--- src/rtl/mem_access_unit.sv ---
// rtl/mem_access_unit.sv - MEM-stage load/store unit on an as_/rw/rdy_ bus, with read-modify-write for sub-word stores
module mem_access_unit #(
    parameter int DATA_W  = 32,
    parameter int ADDR_W  = 30,
    parameter int TIMEOUT = 255,
    localparam int OFF_W  = $clog2(DATA_W / 8),
    localparam int BA_W   = ADDR_W + OFF_W
) (
    input  logic              clk,
    input  logic              reset,
    input  logic              ex_en,
    input  logic [3:0]        ex_mem_op,
    input  logic [DATA_W-1:0] ex_mem_wr_data,
    input  logic [BA_W-1:0]   ex_out,
    input  logic [DATA_W-1:0] rd_data,
    input  logic              rdy_,
    output logic [ADDR_W-1:0] addr,
    output logic              as_,
    output logic              rw,
    output logic [DATA_W-1:0] wr_data,
    output logic              stall,
    output logic [DATA_W-1:0] out,
    output logic              out_valid,
    output logic              miss_align,
    output logic              bus_err
);
    typedef enum logic [1:0] {IDLE, ACC, RMW_RD, RMW_WR} state_t;

    localparam logic [DATA_W-1:0] ONE       = DATA_W'(1);
    localparam logic [15:0]       WAIT_LAST = 16'(TIMEOUT - 1);

    state_t            state, state_nxt;
    logic [15:0]       wait_cnt;
    logic [OFF_W-1:0]  off_q;
    logic [1:0]        sz_q;
    logic              ld_q, sgn_q;
    logic [DATA_W-1:0] st_data_q;

    logic              dec_ld, dec_st, dec_sgn, dec_sub, dec_aligned;
    logic [1:0]        dec_sz;
    logic [OFF_W-1:0]  dec_off;
    logic              accept, timeout_hit;

    logic [6:0]        lane_bits;
    logic [OFF_W+2:0]  bit_off;
    logic [DATA_W-1:0] lane_mask, lane_msb, rd_shift, ld_val, st_mask, merged;

    assign dec_off = ex_out[OFF_W-1:0];

    // dec_sz: 0 byte, 1 half, 2 word, 3 double; 64-bit-only ops decode as NOP on a 32-bit bus
    always_comb begin
        dec_ld  = 1'b0;
        dec_st  = 1'b0;
        dec_sgn = 1'b0;
        dec_sz  = 2'd0;
        case (ex_mem_op)
            4'd1:  begin dec_ld = 1'b1; dec_sz = 2'd0; dec_sgn = 1'b1; end
            4'd2:  begin dec_ld = 1'b1; dec_sz = 2'd1; dec_sgn = 1'b1; end
            4'd3:  begin dec_ld = 1'b1; dec_sz = 2'd2; dec_sgn = 1'b1; end
            4'd4:  begin dec_ld = (DATA_W == 64); dec_sz = 2'd3; end
            4'd5:  begin dec_ld = 1'b1; dec_sz = 2'd0; end
            4'd6:  begin dec_ld = 1'b1; dec_sz = 2'd1; end
            4'd7:  begin dec_ld = (DATA_W == 64); dec_sz = 2'd2; end
            4'd8:  begin dec_st = 1'b1; dec_sz = 2'd0; end
            4'd9:  begin dec_st = 1'b1; dec_sz = 2'd1; end
            4'd10: begin dec_st = 1'b1; dec_sz = 2'd2; end
            4'd11: begin dec_st = (DATA_W == 64); dec_sz = 2'd3; end
            default: ;
        endcase
    end

    always_comb begin
        case (dec_sz)
            2'd0:    dec_aligned = 1'b1;
            2'd1:    dec_aligned = ~dec_off[0];
            2'd2:    dec_aligned = (dec_off[1:0] == 2'b00);
            default: dec_aligned = (dec_off == '0);
        endcase
    end

    assign dec_sub = (DATA_W == 32) ? (dec_sz != 2'd2) : (dec_sz != 2'd3);

    // A full-width lane makes the shifted one fall off the top, so the mask becomes all ones
    always_comb begin
        lane_bits = 7'd8 << sz_q;
        lane_mask = (ONE << lane_bits) - ONE;
        lane_msb  = lane_mask & ~(lane_mask >> 1);
        bit_off   = {off_q, 3'b000};
        rd_shift  = rd_data >> bit_off;
        ld_val    = rd_shift & lane_mask;
        if (sgn_q && |(rd_shift & lane_msb)) begin
            ld_val = ld_val | ~lane_mask;
        end
        st_mask = lane_mask << bit_off;
        merged  = (rd_data & ~st_mask) | ((st_data_q << bit_off) & st_mask);
    end

    always_ff @(posedge clk) begin
        if (reset) begin
            state <= IDLE;
        end else begin
            state <= state_nxt;
        end
    end

    always_comb begin
        state_nxt   = state;
        stall       = 1'b0;
        out         = '0;
        out_valid   = 1'b0;
        miss_align  = 1'b0;
        accept      = 1'b0;
        timeout_hit = 1'b0;
        if (!reset) begin
            case (state)
                IDLE: begin
                    if (ex_en) begin
                        if (!dec_ld && !dec_st) begin
                            out       = DATA_W'(ex_out);
                            out_valid = 1'b1;
                        end else if (!dec_aligned) begin
                            miss_align = 1'b1;
                        end else begin
                            stall     = 1'b1;
                            accept    = 1'b1;
                            state_nxt = (dec_st && dec_sub) ? RMW_RD : ACC;
                        end
                    end
                end
                default: begin
                    if (!rdy_) begin
                        if (state == RMW_RD) begin
                            stall     = 1'b1;
                            state_nxt = RMW_WR;
                        end else begin
                            out_valid = 1'b1;
                            out       = (state == ACC && ld_q) ? ld_val : '0;
                            state_nxt = IDLE;
                        end
                    end else if (wait_cnt == WAIT_LAST) begin
                        timeout_hit = 1'b1;
                        state_nxt   = IDLE;
                    end else begin
                        stall = 1'b1;
                    end
                end
            endcase
        end
    end

    always_ff @(posedge clk) begin
        if (reset) begin
            as_       <= 1'b1;
            rw        <= 1'b1;
            addr      <= '0;
            wr_data   <= '0;
            wait_cnt  <= '0;
            bus_err   <= 1'b0;
            off_q     <= '0;
            sz_q      <= '0;
            ld_q      <= 1'b0;
            sgn_q     <= 1'b0;
            st_data_q <= '0;
        end else begin
            bus_err <= timeout_hit;
            if (state_nxt != state) begin
                wait_cnt <= '0;
            end else if (state != IDLE && rdy_) begin
                wait_cnt <= wait_cnt + 16'd1;
            end
            if (accept) begin
                addr      <= ex_out[BA_W-1:OFF_W];
                off_q     <= dec_off;
                sz_q      <= dec_sz;
                ld_q      <= dec_ld;
                sgn_q     <= dec_sgn;
                st_data_q <= ex_mem_wr_data;
                as_       <= 1'b0;
                rw        <= ~(dec_st && !dec_sub);
                if (dec_st && !dec_sub) begin
                    wr_data <= ex_mem_wr_data;
                end
            end else if (state == RMW_RD && !rdy_) begin
                // as_ stays low: the write phase follows the read back-to-back
                wr_data <= merged;
                rw      <= 1'b0;
            end else if (state != IDLE && state_nxt == IDLE) begin
                as_ <= 1'b1;
                rw  <= 1'b1;
            end
        end
    end
endmodule

--- config.mk ---
export PLATFORM = asap7
export DESIGN_NAME = mem_access_unit
export DESIGN_NICKNAME = d
export VERILOG_FILES = /design/src/rtl/mem_access_unit.sv
export SDC_FILE = /design/constraint.sdc
export NUM_CORES = 1
export LEC_CHECK = 0
export ABC_AREA = 1
export BUFFER_PORTS_ARGS = -buffer_cell BUFx2_ASAP7_75t_R
export CAP_MARGIN = 20
export CORE_MARGIN = 2
export CORE_UTILIZATION = 34
export CORNER = WC
export CTS_CLUSTER_DIAMETER = 10
export DETAILED_ROUTE_END_ITERATION = 8
export HOLD_SLACK_MARGIN = 5.0
export PLACE_DENSITY_LB_ADDON = 0.05
export SLEW_MARGIN = 20
export SYNTH_ARGS = -nofsm -noshare
export SYNTH_HDL_FRONTEND = slang
export SYNTH_SLANG_ARGS = --single-unit
--- constraint.sdc ---
# times in ps, capacitances in fF
create_clock -name clk -period 1150 [get_ports clk]
set_clock_uncertainty 10 [all_clocks]
set_input_delay 0 -clock clk [delete_from_list [all_inputs] [get_ports clk]]
set_output_delay 0 -clock clk [all_outputs]
set_load 5 [all_outputs]
Word-level counts from Yosys, hierarchy flattened
Cells that the tools add are included.
W data, S select, Z words.
{"block": "classes", "n_reduce_logical": 31, "n_addsub": 2, "n_eq_ne": 19, "shifts": 5, "muxes": 52, "bitwise": 13}
{"operator": "$mux W32", "count": 11}
{"operator": "$and A32 B32 Y32", "count": 5}
{"operator": "$not A32 Y32", "count": 2}
{"operator": "$or A32 B32 Y32", "count": 2}
{"operator": "$shl A32 B5 Y32", "count": 2}
{"operator": "$not A31 Y32", "count": 1}
{"operator": "$reduce_or A32 Y1", "count": 1}
{"operator": "$shl A1 B7 Y32 const A", "count": 1}
{"operator": "$shr A32 B5 Y32", "count": 1}
{"operator": "$sub A32 B1 Y32 const B", "count": 1}
{"operator": "$mux W1", "count": 30}
{"operator": "$mux W2", "count": 9}
{"operator": "$add A16 B1 Y16 const B", "count": 1}
{"operator": "$eq A16 B8 Y1 const B", "count": 1}
{"operator": "$eq A4 B3 Y1 const B", "count": 4}
{"operator": "$eq A4 B4 Y1 const B", "count": 4}
{"operator": "$reduce_or A3 Y1", "count": 5}
{"operator": "$eq A4 B2 Y1 const B", "count": 2}
{"operator": "$logic_and A1 B1 Y1", "count": 8}
{"operator": "$logic_not A2 Y1", "count": 4}
{"operator": "$shl A4 B2 Y7 const A", "count": 1}
{"operator": "$pmux W2 S3", "count": 1}
{"operator": "$reduce_bool A2 Y1", "count": 3}
{"operator": "$reduce_or A5 Y1", "count": 1}
{"operator": "12 further kinds", "count": 21}
{"block": "totals", "wordCells": 134, "out_inout_bits": 100, "ff_bits": 121, "inputBits": 104}

Longest topological paths before layout
Gate-level depths: netlist (run 1).
{"block": "logic_depth", "word_depth": 16, "depth_mapped": 13, "depth_no_buf": 11}

Least setup slack after synthesis (run 1)
No wires, ideal clock.
{"block": "synth_timing", "path_type": "reg-to-reg", "startpoint": "register state[1]", "endpoint": "register wait_cnt[10]", "t_arrival_ps": 461.8, "n_path_buf": 3, "setup_time_ps": 30.0, "stages_incl_launch_ff": 12, "setup_slack_ps": 648.2, "period_less_slack_ps": 501.8, "required_time_ps": 1110.0, "path_cell_list": "DFFHQNx1 > BUFx2 > AND3x1 > NAND2x1 > AOI21x1 > NAND3x1 > BUFx6f > NOR2x2 > NOR2x1 > OAI21x1 > BUFx12f > NOR3x2"}
{"block": "synth_via", "elab_chain_len": 7, "word_cells_on_any_way": 14, "cone_classes": "eq/ne (2); mux (8); reduce/logical (4)"}
{"element": "start: declaration", "line": "32", "text": "state_t state, state_nxt;"}
{"element": "start signal: assignment", "line": "102", "text": "state <= state_nxt;"}
{"element": "$eq A2 B2 Y1 or $mux W2 (tied branches)", "line": "132, 121"}
{"element": "$mux W2 (on tied branches)", "line": "132, 118"}
{"element": "$mux W2 (on tied branches)", "line": "131, 117"}
{"element": "$mux W2", "line": "115", "text": "case (state)"}
{"element": "$mux W2", "line": "114", "text": "if (!reset) begin"}
{"element": "$ne A2 B2 Y1", "line": "166", "text": "if (state_nxt != state) begin"}
{"element": "$reduce_or A2 Y1 (no line)"}
{"element": "end signal: assignment", "line": "169", "text": "wait_cnt <= wait_cnt + 16'd1;"}
{"element": "end: declaration", "line": "33", "text": "logic [15:0] wait_cnt;"}
Several ways; a longest one is shown, not always the timed one.
A chain may end at the register's enable or synchronous reset.

Final worst setup path (run 1)
{"block": "layout_timing", "startpoint": "register off_q[1]", "endpoint": "output port out[19]"}
{"block": "layout_via", "elab_chain_len": 10, "word_cells_on_any_way": 12, "cone_classes": "shift (1); mux (6); bitwise (3); reduce/logical (2)"}
{"element": "start: declaration", "line": "34", "text": "logic [OFF_W-1:0] off_q;"}
{"element": "start signal: assignment", "line": "173", "text": "off_q <= dec_off;"}
{"element": "$shr A32 B5 Y32 *", "line": "89", "text": "rd_shift = rd_data >> bit_off;"}
{"element": "$and A32 B32 Y32", "line": "91", "text": "if (sgn_q && |(rd_shift & lane_msb)) begin"}
{"element": "$reduce_or A32 Y1", "line": "91"}
{"element": "$logic_and A1 B1 Y1", "line": "91"}
{"element": "$mux W32 *", "line": "91"}
{"element": "$mux W32 *", "line": "137", "text": "out = (state == ACC && ld_q) ? ld_val : '0;"}
{"element": "$mux W32 *", "line": "132", "text": "if (state == RMW_RD) begin"}
{"element": "$mux W32 *", "line": "131", "text": "if (!rdy_) begin"}
{"element": "$mux W32 *", "line": "115"}
{"element": "$mux W32 *", "line": "114"}
{"element": "end: declaration", "line": "22", "text": "output logic [DATA_W-1:0] out,"}
Mark *: on every way between the ends. The rest lies on a longest branch, timed or not.

==> reports/results.ini, run 1 <==
[power_and_ir_drop]
power.total_uw=322
p_per_area_mw_per_mm2=1870
p_leak_uw=2.38
irDropWorstVdd_mv=1.03

[sta]
finalSetupTns_ps=0
rsz0062_at_grt=no
relSlewSlack=0.245
whs_ps=6.78
min_period_ps=856
final_max_slew_viol_count=0
final_hold_viol_count=0
fin_crit_sh=0.744
setup_viol=0
fmax_mhz=1170
tightest_slew_ps=242

[logic_synthesis]
yosysTopAreaCellShare=0.282
syn_area_per_cell_um2=0.115
ys_ff_latch=121
post_synth_inst_count=1082
synth_cell_types=29
ys_warn_count=1
synth_top_area_cell=DFFHQNx1
syn-cell-area_um2=125
syn_nets=1186
ys_seq_area_frac=0.282
synth.area.top_cells=DFFHQNx1 28%, AO21x1 9.9%, AOI21x1 7.5%

[detailed_routing]
drc=0
m4_length_um=277
m2Wirelength_um=1730
wl_per_cell_um=2.30
ant_nets=0
vias=11500
via_per_inst=6.50
firstDrtPassIters=4
wl_um=4070
drt_iter0_drc=190
wl_m3_um=1910
top_layer=M5

[clock_tree]
cts_hold_buf=280
cts_max_level=4
root_buffer=BUFx4
postCtsSetupRepairBufs=0
clkSlewWorstSetupHoldPaths_ps=23
clk_latency_ps=127
ctsLongestPathBuffers=2
cts_sinks=121
cts_resized=0
cts_tree=built
cts_buffers=17

[worst_setup_path]
cp-start-kind=flip-flop
cp_max_fo=41
rr_startpoint=state[1]
ff2ff_path_depth=10
required_ps=1140
critPathArrivalTime_ps=846
crit_type=reg2out
r2r_end=wr_data[4]
r2r_slack_ps=387
cp-end-kind=output port

[placement]
io_buffers=203
dp_hpwl_um=3010
place.gp.congestion=0.568

[cells_and_area]
layout-drive-gt1-share=0.489
diodes=0
synthToLayoutAreaGrowth_pct=38.2
nets=1718
fillers=2060
layout_commonest_cell=BUFx2
final_cell_mix=586 x BUFx2, 142 x AO21x1, 123 x INVx1

[worst_hold_path]
holdPathEnd=bus_err
hold_path_class=in2reg
min_from=rdy_
min_path_cells=6

[floorplanning]
core_um2=361
die_y_um=23.2
fp.dieW_um=23.2
start_util=0.346
die-area_um2=537
io-pin-count=204
rows=70

[global_routing]
track_usage=0.0879
grt_max_degree=56
grt_pass1_wl_um=5910
grt_overflow=0
grt_pass1_vias=10400

[run_status]
outcome=finished clean

[run]
drv_cap=0

[metal layers]
layer,global-route usage,vias up
M3,0.170,494
M1,-,4638
M6,0,0
M5,0.0240,0
M2,0.203,6205
M4,0.0306,141
M7,0,-
[area by class of cell]
type                            instances  area, µm²  area share
Clock buffer                           27       5.57      0.0323
Clock inverter                          5      0.437     0.00253
Inverter                              129       5.79      0.0335
Multi-Input combinational cell        747       77.2       0.447
Sequential cell                       121       35.3       0.204
Tap cell                              140       4.08      0.0236
Timing Repair Buffer                  598       44.3       0.257
[worst max-delay path by stage]
stage                   end  slack [ps]  cells past startpoint         start
6_report            out[19]         294                     11      off_q[1]
5_1_grt             out[21]         251                     11      off_q[1]
4_1_cts             out[19]         290                     11      off_q[1]
3_5_place_dp    wr_data[11]         375                     13  ex_mem_op[3]
3_3_place_gp     wr_data[5]         381                     13  ex_mem_op[3]
2_1_floorplan  wait_cnt[10]         648                     11      state[1]
[worst max-delay path: stages, from the launching register on]
cell      delay (ps)
DFFHQNx1          73
BUFx2             86
INVx2             31
BUFx2            120
AND3x1            72
AO21x1            31
AND2x2            34
OAI21x1           23
NOR2x1           114
OAI21x1           45
AOI21x1           27
BUFx2             54
[cells by family after synthesis]
group | after synthesis | synth area share
AO/OA/AOI/OAI | 369 | 0.315
flip-flops | 121 | 0.282
XOR/XNOR | 11 | 0.0141
AND/OR/NAND/NOR | 367 | 0.289
buffers and inverters | 214 | 0.0999
[flip-flops by register name, indices dropped and copies added (netlist names)]
| name | cells |
|---|---|
| st_data_q | 32 |
| wr_data | 32 |
| addr | 30 |
| wait_cnt | 16 |
| off_q | 2 |
| state | 2 |
| sz_q | 2 |
| as_ | 1 |
| bus_err | 1 |
| ld_q | 1 |
| rw | 1 |
| sgn_q | 1 |
[where the power goes]
part           switching, µW  internal (µW)  total [µW]
Clock                   43.9           80.6         125
Combinational           47.8           40.7        90.4
Sequential              2.30            105         107
[per-stage QoR]
step                      instance area, µm²  setup WS, ps   util  instances
after global routing                     173           251  0.478       1767
after detailed placement                 139           375  0.385       1361
after CTS                                165           290  0.458       1673
after floorplan                          125           648      -       1082
final                                    173           294  0.478       1767
after global placement                   138           381  0.383       1356
[cells in the mapped netlist]
cell type / instances
OA211x2: 3
DFFHQNx1: 121
OA21x2: 67
INVx1: 126
NAND3x1: 9
AND2x2: 60
BUFx2: 72
AO21x1: 142
INVx2: 3
AOI21x1: 80
OAI22x1: 1
BUFx3: 10
XOR2x2: 8
NAND2x2: 2
NAND2x1: 91
OR2x2: 1
AOI211x1: 24
OAI21x1: 51
AOI22x1: 1
XNOR2x2: 3
NOR3x1: 7
AND4x1: 27
OR3x1: 2
BUFx12f: 2
NOR2x1: 95
AND3x1: 59
NOR2x2: 4
NOR3x2: 10
BUFx6f: 1
Power figures use the tool's default switching activity.
==> run 2: changes to the inputs <==
--- a/config.mk
+++ b/config.mk
@@ -5,7 +5,7 @@
 export SDC_FILE = /design/constraint.sdc
 export NUM_CORES = 1
 export LEC_CHECK = 0
-export ABC_AREA = 1
+export ABC_AREA = 0
 export BUFFER_PORTS_ARGS = -buffer_cell BUFx2_ASAP7_75t_R
 export CAP_MARGIN = 20
 export CORE_MARGIN = 2
==> constraint.sdc (replaced) <==
# times in ps, capacitances in fF
create_clock -name clk -period 880 [get_ports clk]
set_clock_uncertainty 10 [all_clocks]
set_input_delay 0 -clock clk [delete_from_list [all_inputs] [get_ports clk]]
set_output_delay 0 -clock clk [all_outputs]
set_load 5 [all_outputs]
==> reports/results.ini, run 2 <==
[cells_and_area]
register_area_um2=35.3  ; about the same
reg_top3=st_data_q: 32 flops, wr_data: 32 flops, addr: 30 flops  ; unchanged
fin_cells=1603  ; was 1767
nets=1560  ; was 1718
diodes=0  ; unchanged
layout-drive-gt1-share=0.565  ; was 0.489
synthToLayoutAreaGrowth_pct=36.7  ; was 38.2%
fillers=1849  ; was 2060
multi_input_area_um2=64.0  ; was 77.2 µm²
final_area_um2=158  ; was 173 µm²
layout_commonest_cell=BUFx2  ; unchanged
final_cell_mix=572 x BUFx2, 128 x INVx1, 119 x DFFHQNx1  ; was 586 x BUFx2, 142 x AO21x1, 123 x INVx1

[sta]
tightest_slew_ps=222  ; was 242 ps
fin_crit_sh=0.847
rsz0062_at_grt=no  ; unchanged
finalSetupTns_ps=0  ; unchanged
final_hold_viol_count=0  ; unchanged
setup_slack_ps=135  ; was 294 ps
fmax_mhz=1340
relSlewSlack=0.308  ; was 0.245
setup_viol=0  ; unchanged
final_max_slew_viol_count=0  ; unchanged
min_period_ps=745
whs_ps=5.72  ; was 6.78 ps

[logic_synthesis]
post_synth_inst_count=989  ; was 1082
synthTopCellsByCount=129 x INVx1, 121 x DFFHQNx1, 93 x AO21x1  ; was 142 x AO21x1, 126 x INVx1, 121 x DFFHQNx1
yosysTopAreaCellShare=0.305  ; was 0.282
syn_area_per_cell_um2=0.117  ; was 0.115 µm²
syn_nets=1093  ; was 1186
async_flop_share=0  ; unchanged
synth.area.top_cells=DFFHQNx1 31%, OA211x2 8.0%, AO21x1 7.0%  ; was DFFHQNx1 28%, AO21x1 9.9%, AOI21x1 7.5%
ys_ff_latch=121  ; unchanged
synth_top_area_cell=DFFHQNx1  ; unchanged
ys_seq_area_frac=0.305  ; was 0.282
synth_cell_types=34  ; was 29
synth.most_common_cell=INVx1  ; was AO21x1
synth_ff_type=DFFHQNx1  ; unchanged
ys_warn_count=1  ; unchanged
syn-cell-area_um2=116  ; was 125 µm²

[placement]
place.gp.congestion=0.573  ; was 0.568
dp_worst_setup_slack_ps=273  ; was 375 ps
io_buffers=203  ; unchanged
dp_hpwl_um=2900  ; was 3010 µm
dpl_cell_area_um2=125  ; was 139 µm²
dp.cells=1212  ; was 1361

[worst_setup_path]
worstPathCellList=INVx2 -> AO21x1 -> AO221x1 -> OA211x2 -> AO21x1 -> AO32x1 -> BUFx2  ; was BUFx2 -> INVx2 -> BUFx2 -> AND3x1 -> AO21x1 -> AND2x2 -> OAI21x1 -> NOR2x1 -> OAI21x1 -> AOI21x1 -> BUFx2
cp-start-kind=flip-flop  ; unchanged
required_ps=870  ; was 1140 ps
cp_max_fo=30  ; was 41
ff2ff_path_depth=7  ; was 10
crit_type=reg2out  ; unchanged
path_common_cell=AO21x1  ; was BUFx2
cp_slowest_cell=DFFHQNx3  ; was BUFx2
max_stage_delay_ps=154  ; was 120 ps
critPathArrivalTime_ps=735  ; was 846 ps
cp-end-kind=output port  ; unchanged

[clock_tree]
root_buffer=BUFx4  ; unchanged
clk_latency_ps=126  ; was 127 ps
ctsLongestPathBuffers=2  ; unchanged
postCtsSetupRepairBufs=0  ; unchanged
cts_max_level=4  ; unchanged
cts_tree=built  ; unchanged
cts_buffers=17  ; unchanged
cts_sinks=121  ; unchanged
clkSlewWorstSetupHoldPaths_ps=22  ; was 23 ps

[detailed_routing]
firstDrtPassIters=4  ; unchanged
wl_per_cell_um=2.53  ; was 2.30 µm
vias=11300  ; was 11500
via_per_inst=7.05  ; was 6.50
wl_um=4060  ; was 4070 µm
drt_iter0_drc=423  ; was 190
drc=0  ; unchanged
ant_nets=0  ; unchanged

[floorplanning]
fp.dieW_um=22.4  ; was 23.2 µm
core_um2=332  ; was 361 µm²
die-area_um2=503  ; was 537 µm²
start_util=0.348  ; was 0.346
rows=67  ; was 70
die_y_um=22.4  ; was 23.2 µm
io-pin-count=204  ; unchanged

[global_routing]
m4_usage=0.0350  ; was 0.0306
track_usage=0.0919  ; was 0.0879
grt.busiest_layer=M2  ; unchanged
grt_overflow=0  ; unchanged
grt_pass1_wl_um=5830  ; was 5910 µm
grt_max_degree=64  ; was 56
grt_util_m3=0.170  ; about the same
use_m2=0.220  ; was 0.203
grt_pass1_vias=9755  ; was 10400

[power_and_ir_drop]
irDropWorstVdd_mv=1.29  ; was 1.03 mV
p_leak_uw=2.26  ; was 2.38 µW
p_per_area_mw_per_mm2=2620  ; was 1870 mW/mm²

[worst_hold_path]
min_path_cells=5  ; was 6
hold_path_class=in2reg  ; unchanged

[run]
drv_cap=0  ; unchanged

[run_status]
outcome=finished clean  ; unchanged

-- run 2: worst max-delay path: cells and delay by family, from the launching register on --
family                 cells  cell delay (ps)
AO/OA/AOI/OAI              5              294
buffers and inverters      2              152
flip-flops                 1              154
-- run 2: final cells by class --
type                    count  area share
clock buffers              28      0.0410
clock inverters             4     0.00185
inverters                 132      0.0373
multi-input cells         609       0.405
flip-flops and latches    121       0.224
well taps                 134      0.0247
repair buffers            575       0.266
-- run 2: kinds of logic (layout without fill, tap and decap cells) --
group           count (synthesis)  in the layout  share of synthesized area
flops                         121            121                      0.305
compound gates                359            359                      0.355
xor+xnor                        9              9                     0.0125
simple gates                  241            241                      0.186
buf+inv                       259            739                      0.141
-- run 2: metrics by stage --
step,total power (µW),util
after CTS,408,0.452
after global routing,424,0.476
after floorplan,200,-
final,413,0.476
after detailed placement,216,0.376
after global placement,216,0.376
-- run 2: power breakdown --
group          internal [µW]  switching (µW)  total (µW)
logic                   45.3            45.0        92.1
clock network            124            57.1         181
registers                135            4.14         140
-- run 2: path summary, 6_finish.rpt --
path                      start            end  slack (ps)
setup / recovery       off_q[0]        out[15]         135
hold / removal            reset        bus_err           6
setup reg to reg       state[1]  st_data_q[24]         244
hold reg to reg   st_data_q[11]  st_data_q[11]          82
-- run 2: layer usage --
| metal | wire length [µm] | up-vias |
|---|---|---|
| M1 | - | 4380 |
| M2 | 1710 | 6058 |
| M3 | 1780 | 743 |
| M4 | 405 | 120 |
| M5 | 163 | 0 |
| M6 | 0 | 0 |
| M7 | 0 | - |
-- run 2: repair_timing --
action	CTS	global route
hold endpoints to repair	110	61
resized for setup	0	0
hold buffers	252	107
==> run 3: changes to the inputs <==
==> constraint.sdc (replaced) <==
# times in ps, capacitances in fF
create_clock -name clk -period 765 [get_ports clk]
set_clock_uncertainty 10 [all_clocks]
set_input_delay 0 -clock clk [delete_from_list [all_inputs] [get_ports clk]]
set_output_delay 0 -clock clk [all_outputs]
set_load 5 [all_outputs]
==> reports/results.ini, run 3 (synthesis results as in run 2) <==
[run_status]
outcome=finished clean  ; unchanged

[detailed_routing]
wl_m3_um=1780  ; about the same
via_per_inst=7.07  ; was 7.05
drc=0  ; unchanged
wl_um=4050  ; was 4060 µm
drt_iter0_drc=354  ; was 423
firstDrtPassIters=5  ; was 4
wl_per_cell_um=2.58  ; was 2.53 µm
m4_length_um=366  ; was 405 µm
ant_nets=0  ; unchanged
m2Wirelength_um=1760  ; was 1710 µm
vias=11100  ; was 11300

[power_and_ir_drop]
p_leak_uw=2.21  ; was 2.26 µW
switching_power_uw=126  ; was 106 µW
p_seq_frac=0.344  ; was 0.339
swShare=0.271  ; was 0.257
irDropWorstVdd_mv=1.57  ; was 1.29 mV
power_frac_clock=0.433  ; was 0.438
p_int_uw=338  ; was 305 µW
p_comb_frac=0.223  ; about the same
p_per_area_mw_per_mm2=3000  ; was 2620 mW/mm²

[worst_hold_path]
hold_path_class=in2reg  ; unchanged
min_from=rd_data[10]  ; was reset

[cells_and_area]
layout_commonest_cell=BUFx2  ; unchanged
layout-drive-gt1-share=0.555  ; was 0.565
fillers=1863  ; was 1849
diodes=0  ; unchanged
final_cell_mix=535 x BUFx2, 128 x INVx1, 119 x DFFHQNx1  ; was 572 x BUFx2, 128 x INVx1, 119 x DFFHQNx1
reg_top3=st_data_q: 32 flops, wr_data: 32 flops, addr: 30 flops  ; unchanged
fin_cells=1569  ; was 1603
nets=1526  ; was 1560
synthToLayoutAreaGrowth_pct=34.4  ; was 36.7%

[global_routing]
grt_pass1_wl_um=5850  ; was 5830 µm
grt_max_degree=71  ; was 64
use_m2=0.225  ; was 0.220
grt_pass1_vias=9754  ; was 9755
grt.busiest_layer=M2  ; unchanged
grt_util_m3=0.168  ; was 0.170
m4_usage=0.0326  ; was 0.0350
track_usage=0.0921  ; was 0.0919
grt_overflow=0  ; unchanged

[worst_setup_path]
crit_type=reg2out  ; unchanged
cp_max_fo=37  ; was 30
critPathLaunch=off_q[0]  ; unchanged
rr_startpoint=off_q[0]  ; was state[1]
cp-start-kind=flip-flop  ; unchanged
cp-end-kind=output port  ; unchanged
required_ps=755  ; was 870 ps
critPathArrivalTime_ps=721  ; was 735 ps

[placement]
dp_hpwl_um=2910  ; was 2900 µm
place.gp.congestion=0.584  ; was 0.573
dp.cells=1216  ; was 1212
io_buffers=203  ; unchanged

[run]
drv_cap=0  ; unchanged

[clock_tree]
cts_buffers=17  ; unchanged
clkSlewWorstSetupHoldPaths_ps=23  ; was 22 ps
root_buffer=BUFx4  ; unchanged
cts_sinks=121  ; unchanged
cts_resized=0  ; unchanged
cts_tree=built  ; unchanged
cts_max_level=4  ; unchanged
clk_latency_ps=125  ; was 126 ps
ctsLongestPathBuffers=2  ; unchanged
postCtsSetupRepairBufs=0  ; unchanged

[sta]
setup_viol=0  ; unchanged
finalSetupTns_ps=0  ; unchanged
final_hold_viol_count=0  ; unchanged
relSlewSlack=0.344  ; was 0.308
fin_crit_sh=0.956
final_max_slew_viol_count=0  ; unchanged
min_period_ps=731
fmax_mhz=1370
tightest_slew_ps=210  ; was 222 ps
rsz0062_at_grt=no  ; unchanged

[floorplanning]
die_y_um=22.4  ; unchanged
core_um2=332  ; unchanged
die-area_um2=503  ; unchanged
fp.dieW_um=22.4  ; unchanged
io-pin-count=204  ; unchanged
start_util=0.348  ; unchanged
rows=67  ; unchanged

-- run 3: changes by cell type in the layout (fill, tap and decap cells not counted) --
cell    before  now
BUFx2      572  535
INVx5        0    5
BUFx10      19   16
BUFx5        1    2
BUFx6f       0    1
INVx3        4    3
-- run 3: layout make-up --
type	instances	area, µm²	share of cell area
Multi-Input combinational cell	609	64.0	0.412
Clock inverter	8	0.729	0.00469
Inverter	132	5.89	0.0379
Clock buffer	24	5.79	0.0373
Sequential cell	121	35.3	0.227
Timing Repair Buffer	541	39.6	0.255
Tap cell	134	3.91	0.0252
-- run 3: worst max-delay path, cell delays in order, from the launching register on --
cell      delay [ps]
DFFHQNx3         160
BUFx5             93
AND2x2            60
AO221x1           46
OA211x2           93
AO21x1            49
AO32x1            45
BUFx2             44
-- run 3: power by group through the flow --
| stage | Sequential [µW] | Clock [µW] | Combinational (µW) |
|---|---|---|---|
| final | 160 | 202 | 104 |
| after global routing | 161 | 209 | 110 |
| after CTS | 160 | 204 | 99.5 |
| after detailed placement | 165 | 0 | 82.9 |
| after global placement | 165 | 0 | 83.1 |
| after floorplan | 164 | 0 | 66.3 |
-- run 3: stage by stage --
stage                     utilization  instance area, µm²  hold slack (ps)  worst slack (ps)  power (µW)
final                           0.468                 155             8.01              33.9         466
after global routing            0.468                 155             5.35              6.84         479
after CTS                       0.452                 150            -25.7              32.0         464
after detailed placement        0.378                 125             30.9               168         248
after global placement          0.378                 125             30.8               172         248
after floorplan                     -                 116             2.72               269         230
-- run 3: metal layers --
metal | vias up | share of wire
M1 | 4312 | -
M2 | 6043 | 0.43
M3 | 633 | 0.44
M4 | 107 | 0.090
M5 | 0 | 0.036
M6 | 0 | 0
M7 | - | 0
-- run 3: final timing paths --
check / end / slack, ps / cells past startpoint
worst max-delay path: out[15] / 34 / 7
worst min-delay path: wr_data[10] / 8 / 6
worst max register to register: wr_data[19] / 188 / 7
worst min register to register: st_data_q[11] / 83 / 1
-- run 3: repair_timing --
action                                 in CTS  in global routing
hold buffers                              250                 71
endpoints found under the hold margin     110                 45
setup endpoints to repair                   0                  0
